--- src/rtl/debounce_pkg.sv ---
// debounce_pkg: state encoding and default sizing shared by the debounce timer
// and the button FSM instances that sit beside it.
package debounce_pkg;

    // 1 ms ticks at 50 MHz, hold periods up to 255 ticks
    localparam int unsigned DEF_PRESCALE = 50000;
    localparam int unsigned DEF_PERIOD_W = 8;

    // Timer FSM encoding
    localparam logic [1:0] ST_IDLE = 2'b00;
    localparam logic [1:0] ST_RUN  = 2'b01;
    localparam logic [1:0] ST_DONE = 2'b10;

    // Counter width for a modulo-n prescaler; never narrower than one bit so a
    // divide-by-one prescaler still elaborates.
    function automatic int unsigned ps_width(input int unsigned n);
        return (n > 1) ? $clog2(n) : 1;
    endfunction

endpackage

--- src/rtl/tick_gen.sv ---
// tick_gen: free-running modulo-PRESCALE prescaler with a synchronous clear.
// tick is high for the single cycle in which the count wraps back to zero, so
// with clr low the first tick after a clear lands PRESCALE edges later.
module tick_gen
    import debounce_pkg::*;
#(
    parameter int unsigned PRESCALE = DEF_PRESCALE
) (
    input  logic clk,
    input  logic reset_n,
    input  logic clr,
    output logic tick
);

    localparam int unsigned         CNT_W = ps_width(PRESCALE);
    localparam logic [CNT_W-1:0]    LAST  = CNT_W'(PRESCALE - 1);
    localparam logic [CNT_W-1:0]    ONE   = CNT_W'(1);

    logic [CNT_W-1:0] cnt_q;
    logic [CNT_W-1:0] cnt_d;
    logic             wrap;

    // Next prescaler count: cleared while clr is high, otherwise counts 0..LAST.
    always_comb begin
        wrap  = !clr && (cnt_q == LAST);
        cnt_d = cnt_q + ONE;
        if (clr || wrap) begin
            cnt_d = '0;
        end
    end

    assign tick = wrap;

    // Prescaler register.
    always_ff @(posedge clk or negedge reset_n) begin
        if (!reset_n) begin
            cnt_q <= '0;
        end else begin
            cnt_q <= cnt_d;
        end
    end

endmodule

--- src/rtl/debounce_timer.sv ---
// debounce_timer: hold-time responder for one push-button debounce FSM.
// The button FSM drops time_clr to start a run; after PRESCALE*max(period,1)
// clock edges time_done rises and stays high until time_clr returns high.
// Optional feature macro: DEBOUNCE_TIMER_ELAPSED_EN adds the elapsed output.
//
//   state   | meaning
//   --------+-----------------------------------------------------------
//   IDLE    | time_clr high (or just finished); counters held at zero
//   RUN     | counting prescaled ticks toward the latched period P
//   DONE    | P ticks elapsed; time_done held until time_clr goes high
module debounce_timer
    import debounce_pkg::*;
#(
    parameter int unsigned PRESCALE = DEF_PRESCALE,
    parameter int unsigned PERIOD_W = DEF_PERIOD_W
) (
    input  logic                clk,
    input  logic                reset_n,
    input  logic                time_clr,
    input  logic [PERIOD_W-1:0] period,
    output logic                time_done,
    output logic                time_busy
`ifdef DEBOUNCE_TIMER_ELAPSED_EN
    ,
    output logic [PERIOD_W-1:0] elapsed
`endif
);

    localparam logic [PERIOD_W-1:0] ONE_P = PERIOD_W'(1);

    logic [1:0]          state_q,    state_d;
    logic [PERIOD_W-1:0] period_q,   period_d;
    logic [PERIOD_W-1:0] tick_cnt_q, tick_cnt_d;
    logic                done_q,     done_d;
    logic                busy_q,     busy_d;
    logic [PERIOD_W-1:0] tick_inc;
    logic                presc_clr;
    logic                tick;

    // The prescaler only runs in RUN with time_clr low, so every run starts
    // from a zero prescaler and an abort leaves it cleared.
    assign presc_clr = (state_q != ST_RUN) || time_clr;

    tick_gen #(
        .PRESCALE (PRESCALE)
    ) u_tick_gen (
        .clk     (clk),
        .reset_n (reset_n),
        .clr     (presc_clr),
        .tick    (tick)
    );

    assign tick_inc = tick_cnt_q + ONE_P;

    // FSM next state, period latch and tick counter; an abort on a wrap edge
    // takes priority because time_clr is tested before the tick.
    always_comb begin
        state_d    = state_q;
        period_d   = period_q;
        tick_cnt_d = tick_cnt_q;
        case (state_q)
            ST_IDLE: begin
                tick_cnt_d = '0;
                if (!time_clr) begin
                    state_d  = ST_RUN;
                    period_d = (period == '0) ? ONE_P : period;
                end
            end
            ST_RUN: begin
                if (time_clr) begin
                    state_d    = ST_IDLE;
                    tick_cnt_d = '0;
                end else if (tick) begin
                    tick_cnt_d = tick_inc;
                    if (tick_inc == period_q) begin
                        state_d = ST_DONE;
                    end
                end
            end
            ST_DONE: begin
                if (time_clr) begin
                    state_d    = ST_IDLE;
                    tick_cnt_d = '0;
                end
            end
            default: begin
                state_d    = ST_IDLE;
                tick_cnt_d = '0;
            end
        endcase
        done_d = (state_d == ST_DONE);
        busy_d = (state_d == ST_RUN);
    end

    // State, period latch, tick counter and registered status outputs.
    always_ff @(posedge clk or negedge reset_n) begin
        if (!reset_n) begin
            state_q    <= ST_IDLE;
            period_q   <= ONE_P;
            tick_cnt_q <= '0;
            done_q     <= 1'b0;
            busy_q     <= 1'b0;
        end else begin
            state_q    <= state_d;
            period_q   <= period_d;
            tick_cnt_q <= tick_cnt_d;
            done_q     <= done_d;
            busy_q     <= busy_d;
        end
    end

    assign time_done = done_q;
    assign time_busy = busy_q;

`ifdef DEBOUNCE_TIMER_ELAPSED_EN
    // The tick counter already reads 0 in IDLE, the live count in RUN and P in DONE.
    assign elapsed = tick_cnt_q;
`endif

endmodule
--- config.mk ---
export PLATFORM = ihp-sg13g2
export DESIGN_NAME = debounce_timer
export DESIGN_NICKNAME = d
export VERILOG_FILES = /design/src/rtl/debounce_pkg.sv /design/src/rtl/tick_gen.sv /design/src/rtl/debounce_timer.sv
export SDC_FILE = /design/constraint.sdc
export NUM_CORES = 1
export LEC_CHECK = 0
export BUFFER_PORTS_ARGS = -buffer_cell sg13g2_buf_2
export CORE_MARGIN = 25
export CORE_UTILIZATION = 59
export CTS_CLUSTER_DIAMETER = 50
export DETAILED_ROUTE_END_ITERATION = 8
export GPL_ROUTABILITY_DRIVEN = 0
export HOLD_SLACK_MARGIN = 0.06
export PLACE_DENSITY = 0.84
export SYNTH_ARGS = -nofsm -noshare
export SYNTH_HDL_FRONTEND = slang
export SYNTH_HIERARCHICAL = 1
export SYNTH_SLANG_ARGS = --single-unit
export TNS_END_PERCENT = 30
--- constraint.sdc ---
create_clock -name clk -period 1.6 [get_ports clk]
set_input_delay 0.24 -clock clk [delete_from_list [all_inputs] [get_ports clk]]
set_output_delay 0.24 -clock clk [all_outputs]
set_load 0.005 [all_outputs]
# Word level (Yosys, flattened, before mapping)
# Cells that the tools add are included.
# Widths: inputs -> output; s select.
dict set report totals {
  output_inout_bits 2
  inputBits 11
  regBits 36
}
dict set report classes {
  add_sub_neg 2
  eq_ne 9
  mux 12
  bitwise 1
  n_reduce_logical 8
}
# cell count
set ops {}
lappend ops {{$mux 8} 4}
lappend ops {{$add 16x1->16 const B} 1}
lappend ops {{$eq 16x16->1 const B} 1}
lappend ops {{$mux 16} 1}
lappend ops {{$pmux 8 s2} 1}
lappend ops {{$mux 2} 5}
lappend ops {{$add 8x1->8 const B} 1}
lappend ops {{$eq 8x8->1} 1}
lappend ops {{$logic_not 8->1} 1}
lappend ops {{$pmux 2 s3} 1}
lappend ops {{$eq 2x1->1 const B} 2}
lappend ops {{$eq 2x2->1 const B} 2}
lappend ops {{$reduce_and 2->1} 2}
lappend ops {{$ne 3x3->1 const B} 1}
lappend ops {{$logic_not 2->1} 1}
lappend ops {{$logic_or 1x1->1} 2}
lappend ops {{$ne 2x1->1 const B} 1}
lappend ops {{$ne 2x2->1 const B} 1}
lappend ops {{$logic_and 1x1->1} 1}
lappend ops {{$logic_not 1->1} 1}
lappend ops {{$not 1->1} 1}

# Longest topological paths before layout
# Gate-level depths: netlist of run 1.
dict set report logic_depth {
  word_depth 8
  depth_mapped 8
  mapped_depth_nobuf 8
}

# Cells and area by module
# Netlist of run 1, hierarchy kept.
# mod area_per_inst_um2 cells_per_inst instances
set by_module_without_submodules {}
lappend by_module_without_submodules {debounce_timer 1828.9 106 1}
lappend by_module_without_submodules {tick_gen 1462.4 85 1}

# Least setup slack after synthesis of run 1
# OpenSTA, ideal clock, no wires.
dict set report synth_timing {
  kind {register to register}
  from {reg u_tick_gen.cnt_q[0]}
  to {reg tick_cnt_q[3]}
  n_path_buf 0
  stages_incl_launch_ff 9
  synth_period_minus_slack_ns 1.283
  setup_time_ns 0.119
  setup_slack_ns 0.317
  arrival_time_ns 1.165
  cell_sequence {dfrbpq_1 nand4_1 nor4_1 nand2_1 nor2_1 o21ai_1 nor2b_1 a21o_1 a21o_1}
}
dict set report synth_between {
  elab_chain_cells 4
}
# element line_no
set synth_rtl {}
lappend synth_rtl {{start, declared} tick_gen.sv:19} ;# logic [CNT_W-1:0] cnt_q;
lappend synth_rtl {{start signal, assigned} tick_gen.sv:39} ;# cnt_q <= cnt_d;
lappend synth_rtl {{$eq 16x16->1} tick_gen.sv:25} ;# wrap = !clr && (cnt_q == LAST);
lappend synth_rtl {{$logic_and 1x1->1} tick_gen.sv:25}
lappend synth_rtl {{via tick} debounce_timer.sv:38} ;# logic tick;
lappend synth_rtl {{$ne 3x3->1 (no line)} n/a}
lappend synth_rtl {{$reduce_and 2->1 (no line)} n/a}
lappend synth_rtl {{end signal, assigned} debounce_timer.sv:106} ;# tick_cnt_q <= tick_cnt_d;
lappend synth_rtl {{end, declared} debounce_timer.sv:33} ;# logic [PERIOD_W-1:0] tick_cnt_q, tick_cnt_d;
# The timed path passes the listed nets, and every way through them passes these cells.
# A chain may end at the register's enable or synchronous reset.

# Final worst setup path of run 1
# Same ends and word-level chain as after synthesis.

==> results of run 1 <==
[path summary, 6_finish.rpt]
check                      slack, ns              endpoint                 from  cells past startpoint
max reg2reg                     0.13         tick_cnt_q[3]  u_tick_gen/cnt_q[0]                      8
min                             0.19           period_q[5]            period[5]                      3
max                             0.13         tick_cnt_q[3]  u_tick_gen/cnt_q[0]                      8
min reg2reg                     0.32           period_q[5]          period_q[5]                      2
min in group asynchronous       0.21  u_tick_gen/cnt_q[14]              reset_n                      1
max in group asynchronous       0.90           period_q[5]              reset_n                      3
[report_power, final]
part	total, uW	internal [uW]	switching (uW)
logic	142	72.3	70.0
registers	1230	1210	25.1
clock network	420	217	203
total	1800	1500	298
[kinds of logic (layout without fill, tap and decap cells)]
kind of cell,after synthesis,in the layout,share of synthesized area [%]
AOI/OAI and AO/OA,31,31,9.592
xor gates and xnor gates,21,21,9.261
buffers and inverters,17,49,4.410
DFF,34,34,50.61
muxes,8,8,4.410
and+or+nand+nor,80,80,21.72
[sequential cells by signal, summed over array words and instances (netlist names)]
signal	count
u_tick_gen/cnt_q	16
time_done	1
period_q	8
time_busy	1
tick_cnt_q	8
[through the flow]
step           power [uW]  hold slack (ns)  utilization, %   TNS (ns)  instances
2_1_floorplan        1337           0.2752               -          0        191
3_3_place_gp         1379           0.2848           63.98          0        208
3_5_place_dp         1388           0.3069           63.98          0        208
4_1_cts              1806           0.1803           67.05          0        223
5_1_grt              1861           0.1895           67.33  -0.001837        223
6_report             1797           0.1911           67.33          0        223
[placed cells by master, fill, tap and decap left out, types with 6 or more instances in the layout]
master / n
dfrbpq_1: 34
nor2_1: 24
xnor2_1: 18
inv_1: 17
o21ai_1: 16
buf_2: 13
nand2_1: 12
buf_1: 10
buf_4: 9
a21o_1: 8
mux2_1: 8
nor4_1: 7
nand3_1: 7
a21oi_1: 6
[routing by layer]
layer	routed length, um	share of wire [%]	track usage [%]
Metal2	2665	52	12.16
Metal3	2302	45	7.452
Metal4	118	2.3	0
Metal5	0	0	0
[cell type report]
| class | instances | area, um^2 | share of cell area [%] |
|---|---|---|---|
| inverters | 11 | 59.88 | 1.675 |
| flip-flops and latches | 34 | 1666 | 46.60 |
| repair buffers | 23 | 190.5 | 5.330 |
| clock buffers | 9 | 130.6 | 3.655 |
| multi-input cells | 140 | 1495 | 41.83 |
| clock inverters | 6 | 32.66 | 0.9137 |
[worst max-delay path: cells and delay by family (launching register included)]
family	cells	cell delay, ns
AO/OA/AOI/OAI	3	0.36
AND/OR/NAND/NOR	5	0.77
flip-flops	1	0.24
==> reports/results.ini, run 1 <==
[timing]
slew_headroom_pct = 86.01
fmax_mhz = 679.2
maxSlewViolCount = 0
tightestPinTransition_ns = 0.3508
period_share_pct = 92.02
hold_viol_final = 0
worst_slack_ns = 0.1278
skew_ns = 0.004140
setup_viol = 0
layout_min_cycle_time_ns = 1.472
drv_fanout = 0

[hold_path]
hold_class = in2reg

[synthesis]
post_synth.cell_area_avg_um2 = 17.23
synth-seq-cells = 34
synth_nets = 202
synth_top_area_cell = dfrbpq_1
synth.most_common_cell = dfrbpq_1
synthesis.instances = 191
ys.flop_type = dfrbpq_1
ys_types = 27
synth.top_cell.area_share_pct = 50.61
synth-seq-area-share_pct = 50.61
ys_warn_count = 4
netlist_top_cells_area = dfrbpq_1 (51%), xnor2_1 (7.9%), nor2_1 (5.3%)
syn-cell-area_um2 = 3291
yosys-top-cells-count = dfrbpq_1 (34), nor2_1 (24), xnor2_1 (18)

[drt]
viasPerCell = 6.368
drc = 0
num_vias = 1420
first_pass_iters = 4
post_drt_wl_per_cell_um = 22.81
drtAntennaViolNets = 0
first_iter_violations = 115
routed_wl_mm = 5.086

[clock_tree]
clock_latency_ns = 0.22
ctsHoldBuffers = 0
cts_resized = 0
path_clk_slew_ns = 0.04
cts_made_buffers = 9
htreeDepth = 3
cts_tree = done
cts_max_path_buffers = 2
cts_root_buf = buf_4
postCtsSetupBuffers = 0
cts.sinks = 34

[run_status]
outcome = complete, no violations

[worst_setup_path]
critical_path.max_stage_delay_ns = 0.24
critPathKind = reg2reg
worstPathRequired_ns = 1.71
endpoint_kind = flip-flop
critPathSlowestCell = dfrbpq_1
path_cells = nand4_1 -> nor4_2 -> nand2_1 -> nor2_1 -> o21ai_1 -> nor2b_1 -> a21o_1 -> a21o_1
arrival_ns = 1.58
cpMostUsedCell = a21o_1
start_kind = flip-flop
path_max_fanout = 8

[floorplan]
num_tap_cells = 0
num_rows = 19
die_h_um = 124.7
die_x_um = 124.7
dieArea_um2 = 15550
pin_count = 13
core_region_area_um2 = 5309
start_util_pct = 62.00

[placed_design]
io_buffers = 12
post-place-ws_ns = 0.1473
hpwl_mm = 3.819
placed_cell_area_um2 = 3397

[job]
max_cap_viol_count = 0

[layout]
final_cell_area_um2 = 3574
area_growth_pct = 8.600
nFillCells = 254
n_antenna_cell = 0
drive_above_1_share_pct = 11.66
nets = 230

[global_route]
grt_pass1_wl_mm = 8.402
grt_pass1_vias = 1442
grt_max_degree = 9
antenna_found_initial = 0
grt_overflow = 0
grt_use_total_pct = 4.768

[pwr]
power_density_nw_per_um2 = 502.7
ir_worst_vdd_mv = 5.282
p_leak_uw = 0.1264

(Power assumes the default switching activity.)
==> run 2: changes to the inputs <==
--- a/config.mk
+++ b/config.mk
@@ -12,7 +12,7 @@
 export DETAILED_ROUTE_END_ITERATION = 8
 export GPL_ROUTABILITY_DRIVEN = 0
 export HOLD_SLACK_MARGIN = 0.06
-export PLACE_DENSITY = 0.84
+export PLACE_DENSITY = 0.81
 export SYNTH_ARGS = -nofsm -noshare
 export SYNTH_HDL_FRONTEND = slang
 export SYNTH_HIERARCHICAL = 1
==> constraint.sdc (replaced) <==
create_clock -name clk -period 1.5 [get_ports clk]
set_input_delay 0.225 -clock clk [delete_from_list [all_inputs] [get_ports clk]]
set_output_delay 0.225 -clock clk [all_outputs]
set_load 0.005 [all_outputs]
==> run 2 against run 1 <==
Effect of this change:
- clock power grew 6.7%
- power is 6.7% higher
- maximum frequency rose by 6.0%
- critical path type unchanged
==> reports/results.ini, run 2 (synthesized netlist as in run 1, its figures left out) <==
[worst_setup_path]
crit_start = u_tick_gen/cnt_q[1]
endpoint_kind = flip-flop
arrival_ns = 1.50  ; -0.08 ns
r2r-end = tick_cnt_q[3]
worstPathRequired_ns = 1.61  ; -0.10 ns
rr_startpoint = u_tick_gen/cnt_q[1]
critPathKind = reg2reg
path_max_fanout = 8  ; unchanged
ff2ff_path_depth = 8  ; unchanged
reg2reg_slack_ns = 0.11  ; -0.02 ns
start_kind = flip-flop

[floorplan]
dieArea_um2 = 15550  ; unchanged
num_tap_cells = 0  ; unchanged
num_rows = 19  ; unchanged
pin_count = 13  ; unchanged
die_h_um = 124.7  ; unchanged
core_region_area_um2 = 5309  ; unchanged
start_util_pct = 62.00  ; unchanged
die_x_um = 124.7  ; unchanged

[timing]
period_share_pct = 92.56  ; +0.54 points
slew_headroom_pct = 89.92  ; +3.9 points
hold_viol_final = 0  ; unchanged
final.setup.tns_ns = 0  ; unchanged
maxSlewViolCount = 0  ; unchanged
timing.hold.ws_ns = 0.1785  ; -0.01259 ns
skew_ns = 0.003854  ; -0.0002860 ns
tightestPinTransition_ns = 0.2526  ; -0.09817 ns
layout_min_cycle_time_ns = 1.388  ; -0.08388 ns
drv_fanout = 0  ; unchanged
setup_viol = 0  ; unchanged
fmax_mhz = 720.3  ; +6.0%
rsz0062_at_grt = false

[clock_tree]
cts_root_buf = buf_4
postCtsSetupBuffers = 0  ; unchanged
cts_made_buffers = 9  ; unchanged
cts_max_path_buffers = 2  ; unchanged
path_clk_slew_ns = 0.04  ; about the same
htreeDepth = 3  ; unchanged
clock_latency_ns = 0.22  ; about the same
ctsHoldBuffers = 0  ; unchanged
cts.sinks = 34  ; unchanged
cts_tree = done

[drt]
drc = 0  ; unchanged
viasPerCell = 6.188  ; -2.8%
routed_wl_mm = 5.092  ; +0.12%
first_iter_violations = 96  ; -17%
num_vias = 1380  ; -2.8%
post_drt_wl_per_cell_um = 22.83  ; +0.12%
first_pass_iters = 4  ; unchanged
drtAntennaViolNets = 0  ; unchanged

[pwr]
power_density_nw_per_um2 = 535.3  ; +6.5%
p_leak_uw = 0.1257  ; -0.56%
ir_worst_vdd_mv = 4.500  ; -15%

[global_route]
grt_overflow = 0  ; unchanged
grt_pass1_vias = 1444  ; +0.14%
grt_use_total_pct = 4.684  ; -0.084 points
antenna_found_initial = 0  ; unchanged
grt_max_degree = 9  ; unchanged
grt_pass1_wl_mm = 8.402  ; unchanged

[hold_path]
min_path_cells = 3  ; unchanged
min_from = period[5]
holdPathEnd = period_q[5]
hold_class = in2reg

[layout]
area_growth_pct = 8.765
nFillCells = 246  ; -3.1%
largest_register = u_tick_gen/cnt_q
n_antenna_cell = 0  ; unchanged
layout_common_cells = dfrbpq_1 (34), nor2_1 (23), xnor2_1 (18)
nets = 230  ; unchanged
final_common_cell = dfrbpq_1
reg_top3 = u_tick_gen/cnt_q (16), period_q (8), tick_cnt_q (8)
largest_reg_flops = 16  ; unchanged
final_cell_area_um2 = 3580  ; +0.15%
drive_above_1_share_pct = 12.11  ; +0.45 points

[run_status]
outcome = complete, no violations

[job]
max_cap_viol_count = 0  ; unchanged

[placed_design]
io_buffers = 12  ; unchanged
placed_cell_area_um2 = 3395  ; about the same
hpwl_mm = 3.966  ; +3.8%

==> run 2: cell count changes in the layout (fill, tap and decap cells not counted) <==
cell and delta:
nor2b_2 +1, nor2_1 -1, nor2_2 +1, nor2b_1 -1
buf_2 -1, buf_1 +1
==> run 2: how the worst max path moves through the flow <==
stage | end | slack, ns | cells after the start
4_1_cts | tick_cnt_q[2] | 0.01 | 8
2_1_floorplan | tick_cnt_q[3] | 0.22 | 8
5_1_grt | tick_cnt_q[7] | 0.006 | 7
3_3_place_gp | tick_cnt_q[3] | 0.11 | 8
6_report | tick_cnt_q[3] | 0.11 | 8
3_5_place_dp | tick_cnt_q[3] | 0.03 | 8
==> run 2: critical path, stage by stage, from the launching register on <==
cell	delay, ns
dfrbpq_1	0.22
nand4_1	0.20
nor4_2	0.18
nand2_1	0.10
nor2_2	0.11
o21ai_1	0.09
nor2b_2	0.13
a21o_1	0.12
a21o_1	0.11
==> run 2: layout make-up <==
type	instances	area [um^2]	area share (%)
Inverter	11	59.88	1.673
Clock inverter	6	32.66	0.9123
Timing Repair Buffer	23	188.7	5.271
Multi-Input combinational cell	140	1502	41.97
Sequential cell	34	1666	46.53
Clock buffer	9	130.6	3.649
==> run 2: per-layer routing <==
| layer | GRT usage (%) | share of wire (%) | routed length [um] |
|---|---|---|---|
| Metal5 | 0.1156 | 0.73 | 37 |
| Metal4 | 0 | 1.6 | 84 |
| Metal2 | 11.27 | 53 | 2698 |
| Metal3 | 7.726 | 45 | 2271 |
==> run 2: timing repair <==
action,4_1_cts,5_1_grt
endpoints found under the setup margin,0,9
endpoints found under the hold margin,0,0
resized for setup,0,4
==> run 2: where the power goes <==
part | internal [uW] | switching [uW]
clock | 231 | 216
sequential | 1290 | 25.6
combinational | 77.6 | 75.5
==> run 2: per-stage QoR <==
step                setup WS (ns)  utilization (%)  instances  total power, uW
finish                     0.1116            67.43        223             1916
global route             0.006174            67.43        223             1984
CTS                       0.01147            67.02        223             1925
detailed placement        0.02534            63.94        208             1482
global placement           0.1120            63.94        208             1473
floorplan                  0.2166                -        191             1426
==> run 3: changes to the inputs <==
--- a/config.mk
+++ b/config.mk
@@ -5,14 +5,15 @@
 export SDC_FILE = /design/constraint.sdc
 export NUM_CORES = 1
 export LEC_CHECK = 0
+export ABC_AREA = 1
 export BUFFER_PORTS_ARGS = -buffer_cell sg13g2_buf_2
 export CORE_MARGIN = 25
-export CORE_UTILIZATION = 59
+export CORE_UTILIZATION = 58
 export CTS_CLUSTER_DIAMETER = 50
 export DETAILED_ROUTE_END_ITERATION = 8
 export GPL_ROUTABILITY_DRIVEN = 0
 export HOLD_SLACK_MARGIN = 0.06
-export PLACE_DENSITY = 0.81
+export PLACE_DENSITY = 0.8
 export SYNTH_ARGS = -nofsm -noshare
 export SYNTH_HDL_FRONTEND = slang
 export SYNTH_HIERARCHICAL = 1
==> run 3 against run 2 <==
Effect of this change:
- cell count is 12% higher
- power is 1.1% lower
- count of clock-buffer cells in the layout stayed put
- global-route usage hardly changed
- critical endpoint is now time_busy
- largest cell class unchanged
- largest power group unchanged
==> reports/results.ini, run 3 <==
[clock_tree]
cts_tree = done
cts_made_buffers = 9  ; unchanged
path_clk_slew_ns = 0.04  ; about the same
cts.sinks = 34  ; unchanged
clock_latency_ns = 0.23  ; about the same
htreeDepth = 3  ; unchanged
cts_root_buf = buf_4
cts_max_path_buffers = 2  ; unchanged

[worst_setup_path]
path_max_fanout = 3  ; -5
reg2reg_slack_ns = 0.09  ; -0.02 ns
cpMostUsedCell = nand2_2
critPathSlowestCell = and4_1
critical_path.max_stage_delay_ns = 0.20  ; -0.02 ns
worstPathRequired_ns = 1.61  ; about the same
path_cells = inv_2 -> nand4_1 -> nor3_1 -> and4_1 -> inv_2 -> a21oi_1 -> nand3_1 -> nor2_1 -> nand2_1 -> nor2_2 -> nand2_2 -> nor2_2 -> nand2_2 -> nand2_2 -> nand2_2
start_kind = flip-flop
endpoint_kind = flip-flop
arrival_ns = 1.52  ; +0.02 ns
critPathKind = reg2reg

[floorplan]
start_util_pct = 60.21  ; -1.8 points
die_x_um = 123.8  ; -0.75%
num_tap_cells = 0  ; unchanged
die_h_um = 123.8  ; -0.75%
pin_count = 13  ; unchanged
num_rows = 19  ; unchanged
core_region_area_um2 = 5240  ; -1.3%
dieArea_um2 = 15320  ; -1.5%

[drt]
first_pass_iters = 4  ; unchanged
routed_wl_mm = 4.918  ; -3.4%
first_iter_violations = 81  ; -16%
viasPerCell = 5.700  ; -7.9%
num_vias = 1425  ; +3.3%
drtAntennaViolNets = 0  ; unchanged
post_drt_wl_per_cell_um = 19.67  ; -14%
drc = 0  ; unchanged

[layout]
reg_top3 = u_tick_gen/cnt_q (16), period_q (8), tick_cnt_q (8)
largest_reg_flops = 16  ; unchanged
layout_common_cells = nand2_1 (36), inv_1 (32), dfrbpq_1 (31)
nets = 257  ; +12%
n_antenna_cell = 0  ; unchanged
drive_above_1_share_pct = 19.20  ; +7.1 points
largest_register = u_tick_gen/cnt_q
nFillCells = 264  ; +7.3%
final_common_cell = nand2_1
instances_no_fill = 250  ; +12%
area_growth_pct = 12.42

[timing]
fmax_mhz = 707.9  ; -1.7%
layout_min_cycle_time_ns = 1.413  ; +0.02421 ns
timing.hold.ws_ns = 0.1646  ; -0.01391 ns
hold_viol_final = 0  ; unchanged
skew_ns = 0.006593  ; +0.002739 ns
drv_fanout = 0  ; unchanged
maxSlewViolCount = 0  ; unchanged
setup_viol = 0  ; unchanged
slew_headroom_pct = 85.42  ; -4.5 points
period_share_pct = 94.17  ; +1.6 points
tightestPinTransition_ns = 0.3657  ; +0.1130 ns
rsz0062_at_grt = true

[global_route]
grt_max_degree = 9  ; unchanged
grt_pass1_wl_mm = 8.064  ; -4.0%
antenna_found_initial = 0  ; unchanged
grt_overflow = 0  ; unchanged
grt_pass1_vias = 1407  ; -2.6%
grt_use_total_pct = 4.688  ; about the same

[synthesis]
post_synth.cell_area_avg_um2 = 15.02  ; -13%
netlist_top_cells_area = dfrbpq_1 (53%), nand2_1 (8.3%), nor2_1 (5.5%)
synth.top_cell.area_share_pct = 52.79  ; +2.2 points
yosys-top-cells-count = nand2_1 (36), dfrbpq_1 (34), inv_1 (28)
synth-seq-cells = 34  ; unchanged
syn-cell-area_um2 = 3155  ; -4.1%
ys_warn_count = 4  ; unchanged
ys.flop_type = dfrbpq_1
ys_types = 23  ; -15%
synth.most_common_cell = nand2_1
synth_nets = 221  ; +9.4%
synth_top_area_cell = dfrbpq_1
synth-seq-area-share_pct = 52.79  ; +2.2 points
synthesis.instances = 210  ; +9.9%

[job]
max_cap_viol_count = 0  ; unchanged

[pwr]
pwr-share-seq_pct = 69.1  ; +0.5 points
internal_power_uw = 1573  ; -1.6%
ir_worst_vdd_mv = 7.982  ; +77%
p_leak_uw = 0.1215  ; -3.4%
power_density_nw_per_um2 = 534.3  ; -0.19%
p_sw_uw = 322.5  ; +1.6%
swShare_pct = 17.02  ; +0.45 points
comb_power_share_pct = 6.9  ; -1.1 points
clockPowerShare_pct = 24.1  ; +0.7 points

[placed_design]
place_inst = 235  ; +13%
io_buffers = 12  ; unchanged
hpwl_mm = 3.810  ; -3.9%

[hold_path]
hold_class = in2reg

[run_status]
outcome = complete, no violations

run 3: cell count changes in the layout (fill, tap and decap cells not counted), sizes merged, moves of 6 or more:
cell and change:
mux2 -6, inv +17, nor4 -7, xnor2 -16
nor3 +14, a21o -8, nand2 +33
run 3: path summary, 6_finish.rpt:
kind / from / endpoint / cells after the start
worst max-delay path: u_tick_gen/cnt_q[7] / time_busy / 15
worst min-delay path: period[4] / period_q[4] / 3
worst max register to register: u_tick_gen/cnt_q[7] / time_busy / 15
worst min register to register: u_tick_gen/cnt_q[0] / u_tick_gen/cnt_q[0] / 1
max in group asynchronous: reset_n / tick_cnt_q[7] / 3
min in group asynchronous: reset_n / u_tick_gen/cnt_q[10] / 1
run 3: stage by stage:
stage / area [um^2] / setup WS, ns / util (%) / power, uW / TNS (ns)
after floorplan: 3155 / 0.04959 / - / 1394 / 0
after CTS: 3527 / 0.08798 / 67.31 / 1902 / 0
after global routing: 3547 / -0.02584 / 67.69 / 1961 / -0.04481
final: 3547 / 0.08743 / 67.69 / 1895 / 0
after global placement: 3364 / 0.07990 / 64.20 / 1447 / 0
after detailed placement: 3364 / 0.03575 / 64.20 / 1450 / 0
run 3: logic make-up (layout without fill, tap and decap cells):
family | after synthesis | count (layout) | share of synthesized area (%)
DFF | 34 | 34 | 52.79
buffers and inverters | 30 | 70 | 5.290
xor gates and xnor gates | 2 | 2 | 0.9201
and+or+nand+nor | 124 | 124 | 34.68
muxes | 2 | 2 | 1.150
AOI/OAI and AO/OA | 18 | 18 | 5.175
run 3: layout make-up:
cell class              instances  area (um^2)  area share, %
clock buffers                   9        130.6          3.683
multi-input cells             146         1334          37.60
clock inverters                 6        32.66         0.9207
inverters                      28        156.0          4.399
repair buffers                 27        223.2          6.292
flip-flops and latches         34         1671          47.11
run 3: timing repair:
item                                   CTS  global route
setup endpoints to repair                0             3
hold buffers                             0             0
endpoints found under the hold margin    0             0
setup buffers                            0             0
gates resized for setup                  0             7
run 3: worst max-delay path, delay by kind of cell (launching register included):
family                 cells  cell delay (ns)
AO/OA/AOI/OAI              1             0.06
flip-flops                 1             0.19
AND/OR/NAND/NOR           12             0.98
buffers and inverters      2             0.08
run 3: per-layer routing:
layer	wire (um)	track usage (%)	up-vias	share of wire [%]
Metal5	0	0	-	0
Metal4	89	0	0	1.8
Metal3	1950	6.473	22	40
Metal2	2878	13.07	612	59
Metal1	-	-	791	-
run 3: power by group through the flow:
stage	logic [uW]	registers [uW]	clock network, uW
floorplan	77.7	1320	0
global placement	127	1320	0
detailed placement	130	1320	0
CTS	131	1310	465
global route	146	1310	504
finish	130	1310	456
